File: src/rtl/sub32_pipe_112.sv
// sub32_pipe_112: two-stage pipelined subtractor computing S = A + ~B + c0.
// Stage 1 resolves the low half and registers its carry (c16).
// Stage 2 resolves the high half using that registered carry.
// Both sides use a valid/ready handshake, so the pipe can absorb backpressure.
// Optional macro SUB32_FLAGS_EN adds registered ZERO/OV/LTU/LTS flag outputs.
// Operands and result are indexed [WIDTH:1]; WIDTH must be even.

module sub32_pipe_112 #(
  parameter int WIDTH = 32
) (
  input  logic             clk,
  input  logic             rst_n,
  input  logic [WIDTH:1]   A,
  input  logic [WIDTH:1]   B,
  input  logic             c0,
  input  logic             in_valid,
  output logic             in_ready,
  output logic [WIDTH:1]   S,
  output logic             C32,
  output logic             out_valid,
  input  logic             out_ready
`ifdef SUB32_FLAGS_EN
  ,
  output logic             ZERO,
  output logic             OV,
  output logic             LTU,
  output logic             LTS
`endif
);

  localparam int H = WIDTH / 2;

  // The datapath is split into two equal halves, so an odd width cannot be built.
  if ((WIDTH % 2) != 0) begin : gOddWidth
    $error("sub32_pipe_112: WIDTH must be even");
  end

  // Stage 1 registers: low-half result, its carry, and the prepared high-half operands.
  logic [H-1:0]   lo_q,      lo_d;
  logic           c16_q,     c16_d;
  logic [H-1:0]   aHi_q,     aHi_d;
  logic [H-1:0]   bHiN_q,    bHiN_d;
  logic           s1Valid_q, s1Valid_d;

  // Stage 2 registers: full difference, carry out and output valid.
  logic [WIDTH-1:0] s_q,        s_d;
  logic             c32_q,      c32_d;
  logic             outValid_q, outValid_d;

`ifdef SUB32_FLAGS_EN
  logic zero_q, zero_d;
  logic ov_q,   ov_d;
  logic ltu_q,  ltu_d;
  logic lts_q,  lts_d;
`endif

  // Handshake terms shared by both stages.
  logic accept;
  logic advance;
  logic [H:0] loSum;
  logic [H:0] hiSum;
  logic [WIDTH-1:0] fullDiff;

  // Stage 1 can take a new operand whenever it is empty or is about to drain.
  assign in_ready = ~s1Valid_q | ~outValid_q | out_ready;
  assign accept   = in_valid & in_ready;
  assign advance  = s1Valid_q & (~outValid_q | out_ready);

  // Low-half sum, extended by one bit so its carry-out falls out of the MSB.
  assign loSum = {1'b0, A[H:1]} + {1'b0, ~B[H:1]} + {{H{1'b0}}, c0};

  // High-half sum, consuming the carry registered by stage 1.
  assign hiSum = {1'b0, aHi_q} + {1'b0, bHiN_q} + {{H{1'b0}}, c16_q};

  assign fullDiff = {hiSum[H-1:0], lo_q};

  // Stage 1 next state: load on accept, otherwise empty out when stage 2 takes the entry.
  always_comb begin
    lo_d      = lo_q;
    c16_d     = c16_q;
    aHi_d     = aHi_q;
    bHiN_d    = bHiN_q;
    s1Valid_d = s1Valid_q;
    if (accept) begin
      lo_d      = loSum[H-1:0];
      c16_d     = loSum[H];
      aHi_d     = A[WIDTH:H+1];
      bHiN_d    = ~B[WIDTH:H+1];
      s1Valid_d = 1'b1;
    end else if (advance) begin
      s1Valid_d = 1'b0;
    end
  end

  // Stage 2 next state: capture on advance, drop valid only when consumed with nothing behind it.
  always_comb begin
    s_d        = s_q;
    c32_d      = c32_q;
    outValid_d = outValid_q;
    if (advance) begin
      s_d        = fullDiff;
      c32_d      = hiSum[H];
      outValid_d = 1'b1;
    end else if (out_ready) begin
      outValid_d = 1'b0;
    end
  end

`ifdef SUB32_FLAGS_EN
  // Flags are computed from the stage 2 result and captured together with S.
  logic aTop;
  logic bTop;
  logic sTop;
  logic ovNow;

  assign aTop  = aHi_q[H-1];
  assign bTop  = ~bHiN_q[H-1];
  assign sTop  = hiSum[H-1];
  assign ovNow = (aTop ^ bTop) & (sTop ^ aTop);

  // Flag next state follows the same advance condition as the result.
  always_comb begin
    zero_d = zero_q;
    ov_d   = ov_q;
    ltu_d  = ltu_q;
    lts_d  = lts_q;
    if (advance) begin
      zero_d = (fullDiff == '0);
      ov_d   = ovNow;
      ltu_d  = ~hiSum[H];
      lts_d  = sTop ^ ovNow;
    end
  end

  // Flag registers; cleared immediately on reset.
  always_ff @(posedge clk or negedge rst_n) begin
    if (!rst_n) begin
      zero_q <= 1'b0;
      ov_q   <= 1'b0;
      ltu_q  <= 1'b0;
      lts_q  <= 1'b0;
    end else begin
      zero_q <= zero_d;
      ov_q   <= ov_d;
      ltu_q  <= ltu_d;
      lts_q  <= lts_d;
    end
  end

  assign ZERO = zero_q;
  assign OV   = ov_q;
  assign LTU  = ltu_q;
  assign LTS  = lts_q;
`endif

  // Stage 1 registers; reset discards any in-flight operand.
  always_ff @(posedge clk or negedge rst_n) begin
    if (!rst_n) begin
      lo_q      <= '0;
      c16_q     <= 1'b0;
      aHi_q     <= '0;
      bHiN_q    <= '0;
      s1Valid_q <= 1'b0;
    end else begin
      lo_q      <= lo_d;
      c16_q     <= c16_d;
      aHi_q     <= aHi_d;
      bHiN_q    <= bHiN_d;
      s1Valid_q <= s1Valid_d;
    end
  end

  // Stage 2 registers; reset clears the visible result immediately.
  always_ff @(posedge clk or negedge rst_n) begin
    if (!rst_n) begin
      s_q        <= '0;
      c32_q      <= 1'b0;
      outValid_q <= 1'b0;
    end else begin
      s_q        <= s_d;
      c32_q      <= c32_d;
      outValid_q <= outValid_d;
    end
  end

  assign S         = s_q;
  assign C32       = c32_q;
  assign out_valid = outValid_q;

endmodule
File: config.mk
export PLATFORM = asap7
export DESIGN_NAME = sub32_pipe_112
export DESIGN_NICKNAME = d
export VERILOG_FILES = /design/src/rtl/sub32_pipe_112.sv
export SDC_FILE = /design/constraint.sdc
export NUM_CORES = 1
export LEC_CHECK = 0
export BUFFER_PORTS_ARGS = -buffer_cell BUFx2_ASAP7_75t_R
export CORE_ASPECT_RATIO = 1.2
export CORE_MARGIN = 2
export CORE_UTILIZATION = 40
export CORNER = BC
export CTS_BUF_LIST = BUFx8_ASAP7_75t_R
export CTS_CLUSTER_SIZE = 8
export DETAILED_ROUTE_END_ITERATION = 7
export GPL_TIMING_DRIVEN = 0
export PLACE_DENSITY = 0.7
export SYNTH_ARGS = -nofsm -noshare
export SYNTH_HDL_FRONTEND = slang
export SYNTH_SLANG_ARGS = --single-unit
File: constraint.sdc
# times in ps, capacitances in fF
create_clock -name clk -period 390 [get_ports clk]
set_input_delay 39 -clock clk [delete_from_list [all_inputs] [get_ports clk]]
set_output_delay 39 -clock clk [all_outputs]
set_load 2 [all_outputs]
# Yosys cells after proc, flatten, opt, wreduce, memory -nomap -nowiden
# Index checks and enable logic that the tools add are counted.
# totals
regBits	84
input_bits	69
out_inout_bits	35
# op_classes
n_addsub	4
muxes	4
n_bitwise	9
n_reduce_logical	2
# op_table
op	count
16-bit by 16-bit adder with 17-bit output	2
17-bit by 1-bit adder with 17-bit output	2
16-bit inverter	2
1-bit two-way mux	4
2-bit nonzero test	2
1-bit OR	3
1-bit AND	2
1-bit inverter	2

# Logic depth before layout (Yosys ltp)
# Gate-level depths: netlist of the first run.
# logic_depth
ltp_word	5
mapped_depth	10
ltp_nobuf	10

# Least setup slack after synthesis of the first run
# Ideal clock, no wire load.
# synth_timing
path_type	register to register
start	reg aHi_q[0]
end	reg s_q[30], in the netlist S[31]
setup_ps	14.8
arrival_ps	239.3
required_ps	375.2
setup_slack_ps	135.9
stages_incl_launch_ff	11
n_path_buf	0
synth_period_minus_slack_ps	254.1
cell_sequence	DFFASRHQNx1 > INVx1 > FAx1 > INVx1 > FAx1 > MAJx2 > MAJx2 > OA211x2 > OA31x2 > AO221x1 > OA211x2
# synth_between
elab_chain_cells	2
# synth_rtl
element	line	text
start: declaration	41	logic [H-1:0] aHi_q, aHi_d;
start signal: assignment	167	aHi_q <= aHi_d;
16-bit by 16-bit adder with 17-bit output	73	assign hiSum = {1'b0, aHi_q} + {1'b0, bHiN_q} + {{H{1'b0}}, c16_q};
17-bit by 1-bit adder with 17-bit output	73	
end signal: assignment	176	s_q <= '0;
end signal: assignment	180	s_q <= s_d;
end: declaration	46	logic [WIDTH-1:0] s_q, s_d;
# Every way passes these cells.
# A chain may end at the register's enable or synchronous reset.

# Worst setup path after layout of the first run
# Same ends and word-level chain as after synthesis.

==> summary.md, run 1 <==
| Metric | Value |
|---|---|
| Antenna diodes | `0` |
| Syn Inst Count | `580` |
| Cells after DPL | `slightly below 900` |
| DR top layer | `M5` |
| Std-Cell Rows | `57` |
| Clock Pin Slew Worst Setup and Hold Paths | `15 ps` |
| Tmin final | `272.5 ps` |
| Most common cell after layout, fill and taps aside | `BUFx2` |
| IO Pins | `104` |
| Dpl hpwl | `1434 um` |
| Max Freq | `3.669 GHz` |
| Cell-by-cell trace of the critical path | `INVx1 -> FAx1 -> INVx1 -> FAx1 -> MAJx2 -> MAJx2 -> OA211x2 -> OA31x2 -> AO221x1 -> OA211x2` |
| Hold Startpoint | `out_ready` |
| Drt via density | `6.487` |
| CTS tree | `built` |
| Status | `completed` |
| TritonCTS Sinks | `84` |
| R2R Path Start | `aHi_q[0]` |
| Die X-Extent | `17.12 um` |
| Vias in the first global route | `5,359` |
| Mean Syn Cell Area | `around 0.14 um^2` |
| Ys flop type | `DFFASRHQNx1` |
| Kind of start point of the critical path | `flip-flop` |
| CTS max path bufs | `2` |
| Setup TNS | `0 ps` |
| Initial Utilization | `roughly two fifths` |
| Post-synth top area share | `38.56%` |
| CP Capture Type | `flip-flop` |
| Async SR Flop Fraction | `100.0%` |
| Worst r2r dst | `S[31]` |
| Post-cts resize count | `0` |
| Core area | `200.3 um^2` |
| Final nets | `849` |
| Area grow syn2layout | `20.22%` |
| Worst Path Arrival | `300 ps` |
| Top post-synthesis cells by area | `DFFASRHQNx1 (39%), OA21x2 (5.7%), NAND2x1 (5.6%)` |
| Fraction of layout cells with a size suffix above 1 | `40.97%` |
| Crit Path Category | `flip-flop to flip-flop` |
| Worst min-delay path category | `primary input to flip-flop` |
| Die outline height | `19.74 um` |
| Routed WL | `1792 um` |
| Worst Hold End | `out_valid` |
| Most frequent cells in the layout | `BUFx2 (125), DFFASRHQNx1 (84), TIEHIx1 (84)` |
| First-pass GRT wire length | `2783 um` |
| Worst endpoint required time | `417 ps` |
| Die area | `337.9 um^2` |
| Largest net degree at the start of global routing | `85` |
| Detailed-route via count | `5,806` |
| Post-CTS setup buffer count | `0` |
| Htree depth | `3` |
| Unrepaired setup endpoints after global routing | `false` |
| DRT Pass-1 Iters | `2` |
| CP max FO | `6` |
| Pwr/cell area | `12,980 nW/um^2` |
| Final setup vio count | `0` |
| Final hold violation count | `0` |
| Clock Latency Late Sink | `42 ps` |
| DRT antenna net count | `0` |
| Leakage | `around 52 nW` |
| Slew HR | `10.48%` |
| Wl on M2 | `667 um` |
| I/O Buffers | `102` |
| Max_cap viols | `0` |
| Wire per inst | `2.002 um` |
| #FFs+latches synth | `84` |
| Synth warnings | `1` |
| DRC viols | `0` |
| Global route overflow | `0` |
| Worst Setup SP | `aHi_q[0]` |
| Area leader, netlist | `DFFASRHQNx1` |
| M3 wire len | `891 um` |
| Actual slew at the worst max-slew pin | `286.5 ps` |
| M4 Wirelength | `135 um` |
| Pwr Total | `~1.3 mW` |
| Area of the mapped netlist | `82.58 um^2` |
| Setup slack, reg-to-reg | `between 100 and 150 ps` |
| Initial drt markers | `between 100 and 150` |
| Crit path max-delay cell type | `DFFASRHQNx1` |
| Total CTS buffers | `9` |
| Register area share after synthesis | `about two fifths` |
| Finished Layout Cells | `about 900` |
| Netlist cell types | `37` |
| Max Clock Skew | `3.609 ps` |
| Fillers | `1,119` |
| Final Wtd Congestion | `between 0.5 and 0.6` |
| Worst hold stages | `2` |
| Period utilisation layout | `69.88%` |
| Max incr delay on CP | `40 ps` |
| Final Max Tran Viols | `0` |
| Tot GR Track Use | `6.342%` |
| Root buffer cell | `BUFx8` |
| Worst IR Drop VDD | `3.090 mV` |
| FF-to-FF path depth | `10` |
| CTS Hold Bufs | `0` |
==> where the power goes <==
group | internal [mW] | leakage, nW | switching (mW) | total, mW
clock network | 0.127 | 1.95 | 0.130 | 0.256
logic | 0.294 | 40.3 | 0.270 | 0.564
registers | 0.408 | 10.2 | 0.0606 | 0.468
==> critical path: cells and delay by family, from the launching register on <==
| kind | cells | cell delay [ps] |
|---|---|---|
| flip-flops | 1 | 40 |
| buffers and inverters | 2 | 27 |
| AO/OA/AOI/OAI | 4 | 94 |
| adder cells (fa/ha/maj) | 4 | 94 |
==> flip-flops by register name, summed over array words and instances, names as in the netlist <==
register	count
lo_q	16
C32	1
s1Valid_q	1
bHiN_q	16
out_valid	1
S	32
aHi_q	16
c16_q	1
==> synth_stat cells (3+ instances only) <==
master and n:
OR3x1 10, AO222x2 3, AO221x1 8, XOR2x2 15, AOI221x1 5, OA21x2 46, BUFx2 23, AO21x1 33
MAJx2 24, AOI21x1 16, OA211x2 13, XNOR2x2 27, DFFASRHQNx1 84, OAI21x1 10, NOR2x1 25, AO31x2 6
AO22x1 3, AOI211x1 8, FAx1 4, AND2x2 20, NAND2x1 53, OR2x2 18, AND4x1 10, XNOR2x1 5
INVx1 70, AND3x1 26
==> per-layer routing <==
layer / vias to the layer above / global-route usage (%)
M3: 272 / 13.26
M2: 3200 / 13.08
M5: 0 / 2.576
M1: 2265 / -
M6: 0 / 0
M7: - / 0
M4: 69 / 1.982
==> final cells by class <==
class                           count  area, um^2  share of cell area (%)
Buffer                             24       1.764                   1.777
Clock buffer                       10       1.750                   1.762
Clock inverter                      6      0.5540                  0.5581
Inverter                           70       3.062                   3.084
Multi-Input combinational cell    401       45.87                   46.20
Sequential cell                    84       31.84                   32.08
Tap cell                          114       3.324                   3.349
Tie cell                           84       3.674                   3.701
Timing Repair Buffer              102       7.436                   7.490
==> metrics by stage <==
step / hold WS (ps) / utilization [%] / setup slack, ps / area [um^2]
2_1_floorplan: 22.10 / - / 135.9 / 86.21
3_3_place_gp: 43.56 / 48.42 / 123.8 / 96.97
3_5_place_dp: 44.24 / 48.42 / 121.2 / 96.97
4_1_cts: 3.920 / 49.57 / 117.0 / 99.28
5_1_grt: 4.620 / 49.57 / 107.5 / 99.28
6_report: 6.057 / 49.57 / 117.5 / 99.28
==> logic make-up (layout without fill, tap and decap cells) <==
| kind of cell | count (synthesis) | after routing | synth area share, % |
|---|---|---|---|
| compound gates | 156 | 156 | 23.00 |
| xor+xnor | 47 | 47 | 9.216 |
| fa+ha+maj | 28 | 28 | 4.802 |
| buf+inv | 94 | 212 | 5.844 |
| flops | 84 | 84 | 38.56 |
| other cells | 1 | 84 | 0.05297 |
| simple gates | 170 | 170 | 18.52 |
==> worst max-delay path by stage <==
stage | end | slack (ps)
6_report | S[31] | 117
5_1_grt | S[31] | 108
4_1_cts | S[31] | 117
3_5_place_dp | S[31] | 121
3_3_place_gp | S[31] | 124
2_1_floorplan | S[31] | 136
Power figures use the tool's default switching activity.
==> run 2, diff against run 1 <==
--- a/config.mk
+++ b/config.mk
@@ -5,6 +5,7 @@
 export SDC_FILE = /design/constraint.sdc
 export NUM_CORES = 1
 export LEC_CHECK = 0
+export ABC_AREA = 1
 export BUFFER_PORTS_ARGS = -buffer_cell BUFx2_ASAP7_75t_R
 export CORE_ASPECT_RATIO = 1.2
 export CORE_MARGIN = 2
==> constraint.sdc (replaced) <==
# times in ps, capacitances in fF
create_clock -name clk -period 255 [get_ports clk]
set_input_delay 25.5 -clock clk [delete_from_list [all_inputs] [get_ports clk]]
set_output_delay 25.5 -clock clk [all_outputs]
set_load 2 [all_outputs]
==> summary.md, run 2 <==
| Metric | Value |
|---|---|
| Status | `completed (unchanged)` |
| Global route overflow | `0 (unchanged)` |
| Setup TNS | `0 ps (unchanged)` |
| Cell-by-cell trace of the critical path | `INVx1 -> FAx1 -> INVx1 -> FAx1 -> INVx1 -> NAND2x1 -> AOI21x1 -> NAND3x1 -> NAND2x1 -> XNOR2x1 -> OAI21x1 (was INVx1 -> FAx1 -> INVx1 -> FAx1 -> MAJx2 -> MAJx2 -> OA211x2 -> OA31x2 -> AO221x1 -> OA211x2)` |
| Routed WL | `1806 um (was 1792 um)` |
| Worst endpoint required time | `282 ps (was 417 ps)` |
| Clk network pwr share | `19.3% (was 19.9%)` |
| Clock Latency Late Sink | `43 ps (was 42 ps)` |
| Post-synth top cells | `INVx1 (135), NOR2x1 (128), DFFASRHQNx1 (84) (was DFFASRHQNx1 (84), INVx1 (70), NAND2x1 (53))` |
| CP bufs+invs | `3 (was 2)` |
| Final nets | `1,015 (was 849)` |
| Antenna diodes | `0 (unchanged)` |
| Dpl hpwl | `1542 um (was 1434 um)` |
| #FFs+latches synth | `84 (unchanged)` |
| Period utilisation layout | `93.43% (was 69.88%)` |
| Crit Path Category | `flip-flop to flip-flop (unchanged)` |
| DRC viols | `0 (unchanged)` |
| Top post-synthesis cells by area | `DFFASRHQNx1 (35%), NOR2x1 (12%), NAND2x1 (7.9%) (was DFFASRHQNx1 (39%), OA21x2 (5.7%), NAND2x1 (5.6%))` |
| Cell internal pwr | `1.146 mW (was 828.3 uW)` |
| Syn Inst Count | `715 (was 580)` |
| Fillers | `1,228 (was 1,119)` |
| Count leader, synth | `INVx1 (was DFFASRHQNx1)` |
| Worst IR Drop VDD | `4.893 mV (was 3.090 mV)` |
| Sw Share | `40.53% (was 35.73%)` |
| CP max FO | `3 (was 6)` |
| Total CTS buffers | `9 (unchanged)` |
| Register area share after synthesis | `35.37% (was 38.56%)` |
| DRT antenna net count | `0 (unchanged)` |
| CP dominant cell by count | `INVx1` |
| Detailed-route via count | `6,092 (was 5,806)` |
| Core area | `220.5 um^2 (was 200.3 um^2)` |
| Initial drt markers | `77 (was 124)` |
| Pre-CTS WS | `-5.445 ps (was 121.2 ps)` |
| Largest net degree at the start of global routing | `85 (unchanged)` |
| Pwr Total | `1.927 mW (was 1.289 mW)` |
| Initial Utilization | `40.83% (was 41.23%)` |
| Pwr/cell area | `17,670 nW/um^2 (was 12,980 nW/um^2)` |
| Actual slew at the worst max-slew pin | `285.3 ps (was 286.5 ps)` |
| Max Freq | `4.197 GHz (was 3.669 GHz)` |
| Max incr delay on CP | `39 ps (was 40 ps)` |
| Max Clock Skew | `3.688 ps (was 3.609 ps)` |
| Setup slack, reg-to-reg | `17 ps (was 117 ps)` |
| Area of the mapped netlist | `90.02 um^2 (was 82.58 um^2)` |
| I/O Buffers | `103 (was 102)` |
| Critical path's top delay family | `adder cells (unchanged)` |
| Ys flop type | `DFFASRHQNx1 (unchanged)` |
| Clock Pin Slew Worst Setup and Hold Paths | `13 ps (was 15 ps)` |
| Die area | `361.5 um^2 (was 337.9 um^2)` |
| Final setup vio count | `0 (unchanged)` |
| CP Capture Type | `flip-flop (unchanged)` |
| Synth warnings | `1 (unchanged)` |
| Worst min-delay path category | `primary input to flip-flop (unchanged)` |
| CTS max path bufs | `2 (unchanged)` |
| Std-Cell Rows | `60 (was 57)` |
| Max reg flops | `32 (unchanged)` |
| Htree depth | `3 (unchanged)` |
| Netlist cell types | `32 (was 37)` |
| Unrepaired setup endpoints after global routing | `false (unchanged)` |
| Area leader, netlist | `DFFASRHQNx1 (unchanged)` |
| IO Pins | `104 (unchanged)` |
| Setup ws final | `16.75 ps (was 117.5 ps)` |
| Area of the multi-input gates | `50.51 um^2 (was 45.87 um^2)` |
| DRT Pass-1 Iters | `4 (was 2)` |
| Max_cap viols | `0 (unchanged)` |
| Vias in the first global route | `6,035 (was 5,359)` |
| Post-cts resize count | `0 (unchanged)` |
| Tmin final | `238.3 ps (was 272.5 ps)` |
| Final Wtd Congestion | `0.5404 (was 0.5565)` |
| Crit path max-delay cell type | `DFFASRHQNx1 (unchanged)` |
| Tot GR Track Use | `6.189% (was 6.342%)` |
| Die X-Extent | `17.69 um (was 17.12 um)` |
| Post-synth top area share | `35.37% (was 38.56%)` |
| Wire per inst | `1.693 um (was 2.002 um)` |
| Flip-flop and latch area | `31.84 um^2 (unchanged)` |
| First-pass GRT wire length | `2903 um (was 2783 um)` |
| Gate power share | `46.5% (was 43.8%)` |
| Kind of start point of the critical path | `flip-flop (unchanged)` |
| Most frequent cells in the layout | `BUFx2 (142), INVx1 (135), NOR2x1 (128) (was BUFx2 (125), DFFASRHQNx1 (84), TIEHIx1 (84))` |
| TritonCTS Sinks | `84 (unchanged)` |
| Slew HR | `10.85% (was 10.48%)` |
| Leakage | `53.83 nW (was 52.39 nW)` |
| Fraction of layout cells with a size suffix above 1 | `26.29% (was 40.97%)` |
| Share of power burned in registers | `34.2% (was 36.3%)` |
| Mean Syn Cell Area | `0.1259 um^2 (was 0.1424 um^2)` |
| Sw power | `781.0 uW (was 460.6 uW)` |
| Final Max Tran Viols | `0 (unchanged)` |
| Drt via density | `5.709 (was 6.487)` |
| Worst Path Arrival | `265 ps (was 300 ps)` |
| Root buffer cell | `BUFx8 (unchanged)` |
| CTS tree | `built (unchanged)` |
| Fin util | `49.47% (was 49.57%)` |
| Async SR Flop Fraction | `100.0% (unchanged)` |
| Final hold violation count | `0 (unchanged)` |
| Die outline height | `20.43 um (was 19.74 um)` |
| Area grow syn2layout | `21.15% (was 20.22%)` |
| Most common cell after layout, fill and taps aside | `BUFx2 (unchanged)` |
## run 2: path summary, 6_finish.rpt
check / cells after the start / startpoint / to
worst max-delay path: 11 / c16_q / S[29]
worst max register to register: 11 / c16_q / S[29]
min in group asynchronous: 1 / rst_n / aHi_q[11]
max in group asynchronous: 1 / rst_n / aHi_q[0]
worst min-delay path: 3 / B[28] / bHiN_q[11]
worst min register to register: 1 / C32 / C32
## run 2: tightest hold or removal path, stage by stage
cell	delay, ps
BUFx2	11
NOR2x1	7
AO21x1	13
## run 2: logic make-up after synthesis
group | count (synthesis) | share of synthesized area [%]
xor+xnor | 49 | 8.795
fa+ha+maj | 8 | 1.490
buf+inv | 156 | 8.471
simple gates | 241 | 25.01
compound gates | 176 | 20.81
other cells | 1 | 0.04859
flops | 84 | 35.37
## run 2: timing repair
item,4_1_cts,5_1_grt
hold buffers,25,2
pin swaps,2,1
cloned,0,0
hold endpoints to repair,25,2
setup endpoints to repair,2,2
setup buffers,2,1
## run 2: final cells by class
cell class                      count  share of cell area [%]
Buffer                             17                   1.337
Clock buffer                        9                   1.444
Clock inverter                      7                  0.5481
Inverter                          139                   5.655
Multi-Input combinational cell    474                   46.31
Sequential cell                    84                   29.20
Tap cell                          120                   3.209
Tie cell                           84                   3.369
Timing Repair Buffer              133                   8.931
## run 2: stage by stage
stage | hold slack [ps] | cells | cell area, um^2
global placement | 34.52 | 1021 | 104.7
CTS | 0.06517 | 1064 | 108.8
global route | 0.07776 | 1067 | 109.1
floorplan | 8.597 | 798 | 93.65
finish | 1.555 | 1067 | 109.1
detailed placement | 35.10 | 1021 | 104.7
## run 2: metal layers
layer	vias to the layer above	GRT usage (%)	wire [um]
M1	2550	-	-
M2	3252	11.90	642
M3	222	13.73	949
M4	68	2.115	123
M5	0	2.271	90
M6	0	0	0
M7	-	0	0
## run 2: power groups by stage
stage / clock, mW / sequential, mW / combinational, mW
2_1_floorplan: 0 / 0.659 / 0.708
3_3_place_gp: 0 / 0.667 / 0.885
3_5_place_dp: 0 / 0.669 / 0.890
4_1_cts: 0.378 / 0.660 / 0.905
5_1_grt: 0.393 / 0.665 / 0.948
6_report: 0.372 / 0.658 / 0.897
==> run 3, diff against run 2 <==
--- a/config.mk
+++ b/config.mk
@@ -5,10 +5,9 @@
 export SDC_FILE = /design/constraint.sdc
 export NUM_CORES = 1
 export LEC_CHECK = 0
-export ABC_AREA = 1
 export BUFFER_PORTS_ARGS = -buffer_cell BUFx2_ASAP7_75t_R
 export CORE_ASPECT_RATIO = 1.2
-export CORE_MARGIN = 2
+export CORE_MARGIN = 1
 export CORE_UTILIZATION = 40
 export CORNER = BC
 export CTS_BUF_LIST = BUFx8_ASAP7_75t_R
==> summary.md, run 3 (synthesized netlist as in run 1, its figures left out) <==
| Metric | Value |
|---|---|
| Status | `finished with violations (was completed)` |
| Failing checks | `negative setup slack` |
| Global route overflow | `0 (unchanged)` |
| IO Pins | `104 (unchanged)` |
| Cell area after layout | `100.9 um^2 (was 109.1 um^2)` |
| Detailed-route via count | `5,942 (was 6,092)` |
| Dpl hpwl | `1327 um (was 1542 um)` |
| Worst min-delay path category | `primary input to flip-flop (unchanged)` |
| Largest net degree at the start of global routing | `85 (unchanged)` |
| Kind of start point of the critical path | `flip-flop (unchanged)` |
| Tot GR Track Use | `7.801% (was 6.189%)` |
| Drt via density | `6.480 (was 5.709)` |
| Most frequent cells in the layout | `BUFx2 (142), DFFASRHQNx1 (84), TIEHIx1 (84) (was BUFx2 (142), INVx1 (135), NOR2x1 (128))` |
| Worst hold stages | `3 (unchanged)` |
| Most common cell after layout, fill and taps aside | `BUFx2 (unchanged)` |
| Max reg flops | `32 (unchanged)` |
| FF-to-FF path depth | `10 (was 11)` |
| Max Freq | `3.803 GHz (was 4.197 GHz)` |
| Final setup vio count | `2 (was 0)` |
| Core area | `201.1 um^2 (was 220.5 um^2)` |
| CP Capture Type | `flip-flop (unchanged)` |
| CTS max path bufs | `2 (unchanged)` |
| Max_cap viols | `0 (unchanged)` |
| R2R Path Start | `c16_q (unchanged)` |
| Crit Path Category | `flip-flop to flip-flop (unchanged)` |
| Area grow syn2layout | `22.14% (was 21.15%)` |
| Die X-Extent | `15.12 um (was 17.69 um)` |
| Leakage | `53.38 nW (was 53.83 nW)` |
| DRT Pass-1 Iters | `4 (unchanged)` |
| Worst Hold End | `bHiN_q[10] (was bHiN_q[11])` |
| Final Max Tran Viols | `0 (unchanged)` |
| Worst r2r dst | `S[31] (was S[29])` |
| DP Area | `96.97 um^2 (was 104.7 um^2)` |
| Slew HR | `8.109% (was 10.85%)` |
| Die area | `268.1 um^2 (was 361.5 um^2)` |
| First-pass GRT wire length | `2705 um (was 2903 um)` |
| Final nets | `871 (was 1,015)` |
| Std-Cell Rows | `57 (was 60)` |
| Setup ws final | `-7.985 ps (was 16.75 ps)` |
| Pwr/cell area | `19,550 nW/um^2 (was 17,670 nW/um^2)` |
| Root buffer cell | `BUFx8 (unchanged)` |
| Final Wtd Congestion | `0.5600 (was 0.5404)` |
| Fraction of layout cells with a size suffix above 1 | `42.84% (was 26.29%)` |
| Routed WL | `1690 um (was 1806 um)` |
| Die outline height | `17.74 um (was 20.43 um)` |
| Antenna diodes | `0 (unchanged)` |
| Clock Latency Late Sink | `43 ps (about the same)` |
| Initial drt markers | `100 (was 77)` |
| M4 Wirelength | `130 um (was 123 um)` |
| Clock Pin Slew Worst Setup and Hold Paths | `16 ps (was 13 ps)` |
| Final hold violation count | `0 (unchanged)` |
| CTS tree | `built (unchanged)` |
| Max Clock Skew | `2.981 ps (was 3.688 ps)` |
| Wl on M2 | `620 um (was 642 um)` |
| CP max FO | `6 (was 3)` |
| Hold Startpoint | `B[27] (was B[28])` |
| Htree depth | `3 (unchanged)` |
| Initial Utilization | `41.06% (was 40.83%)` |
| WHS | `2.003 ps (was 1.555 ps)` |
| Setup slack, reg-to-reg | `-8 ps (was 17 ps)` |
| Wire per inst | `1.843 um (was 1.693 um)` |
| Total CTS buffers | `9 (unchanged)` |
| Period utilisation layout | `103.1% (was 93.43%)` |
| Unrepaired setup endpoints after global routing | `true (was false)` |
| Vias in the first global route | `5,624 (was 6,035)` |
| DRT antenna net count | `0 (unchanged)` |
| DRC viols | `0 (unchanged)` |
| Fillers | `1,115 (was 1,228)` |
| Worst Path Arrival | `300 ps (was 265 ps)` |
| Worst endpoint required time | `292 ps (was 282 ps)` |
| Actual slew at the worst max-slew pin | `294.1 ps (was 285.3 ps)` |
| M3 wire len | `884 um (was 949 um)` |
| I/O Buffers | `102 (was 103)` |
| Worst IR Drop VDD | `5.896 mV (was 4.893 mV)` |
| Tmin final | `263.0 ps (was 238.3 ps)` |
| TritonCTS Sinks | `84 (unchanged)` |
## run 3: cell count changes in the layout (fill, tap and decap cells not counted), moves of 20 or more
cell	change
OAI21x1	-41
NAND2x1	-28
NOR2x1	-103
INVx1	-67
AOI21x1	-23
MAJx2	+20
AO21x1	-34
OA21x2	+36
AND3x1	+23
## run 3: worst max path at each step
stage / from / to / slack [ps] / cells after the start
after detailed placement: aHi_q[0] / S[31] / -15 / 10
after global routing: c16_q / S[31] / -16 / 10
final: c16_q / S[31] / -8 / 10
after global placement: aHi_q[0] / S[31] / -10 / 10
after CTS: c16_q / S[31] / -10 / 10
after floorplan: aHi_q[0] / S[31] / 0.9 / 10
## run 3: final cells by class
cell class                 count  area, um^2  area share (%)
multi-input combinational    401       45.87           45.48
sequential                    84       31.84           31.57
timing repair buffer         124       9.113           9.034
tie                           84       3.674           3.643
tap                          114       3.324           3.296
inverter                      70       3.091           3.064
buffer                        24       1.764           1.749
clock buffer                   9       1.575           1.561
clock inverter                 7      0.6124          0.6071
## run 3: routing by layer
metal	vias to the layer above	share of wire, %	global-route usage (%)
M6	0	0	0
M5	0	3.3	2.311
M7	-	0	0
M4	56	7.7	2.036
M2	3293	37	16.67
M3	286	52	16.84
M1	2307	-	-
## run 3: what timing repair did
item	4_1_cts	5_1_grt
hold buffers	17	0
setup buffers	4	1
hold endpoints to repair	17	0
setup endpoints to repair	5	5
gates resized for setup	2	0
pin swaps	5	3
## run 3: per-stage QoR
stage | TNS, ps | power [mW] | setup slack (ps) | std cells | utilization (%)
2_1_floorplan | 0 | 1.398 | 0.8987 | 663 | -
3_3_place_gp | -25.43 | 1.586 | -10.46 | 879 | 48.22
3_5_place_dp | -40.13 | 1.592 | -14.85 | 879 | 48.22
4_1_cts | -18.80 | 1.979 | -10.35 | 916 | 50.11
5_1_grt | -40.14 | 2.039 | -15.82 | 917 | 50.15
6_report | -11.37 | 1.972 | -7.985 | 917 | 50.15
## run 3: critical path, cell delays in order (launching register included)
cell,delay [ps]
DFFASRHQNx1,43
INVx2,11
FAx1,19
INVx1,14
FAx1,20
MAJx2,25
MAJx2,21
OA211x2,26
OA31x2,26
AO221x1,24
OA211x2,27
## run 3: power breakdown
group          leakage, nW  internal [mW]  switching (mW)
Clock                 1.83          0.177           0.199
Combinational         41.4          0.463           0.414
Sequential            10.2          0.623          0.0948
Total                 53.4           1.26           0.708
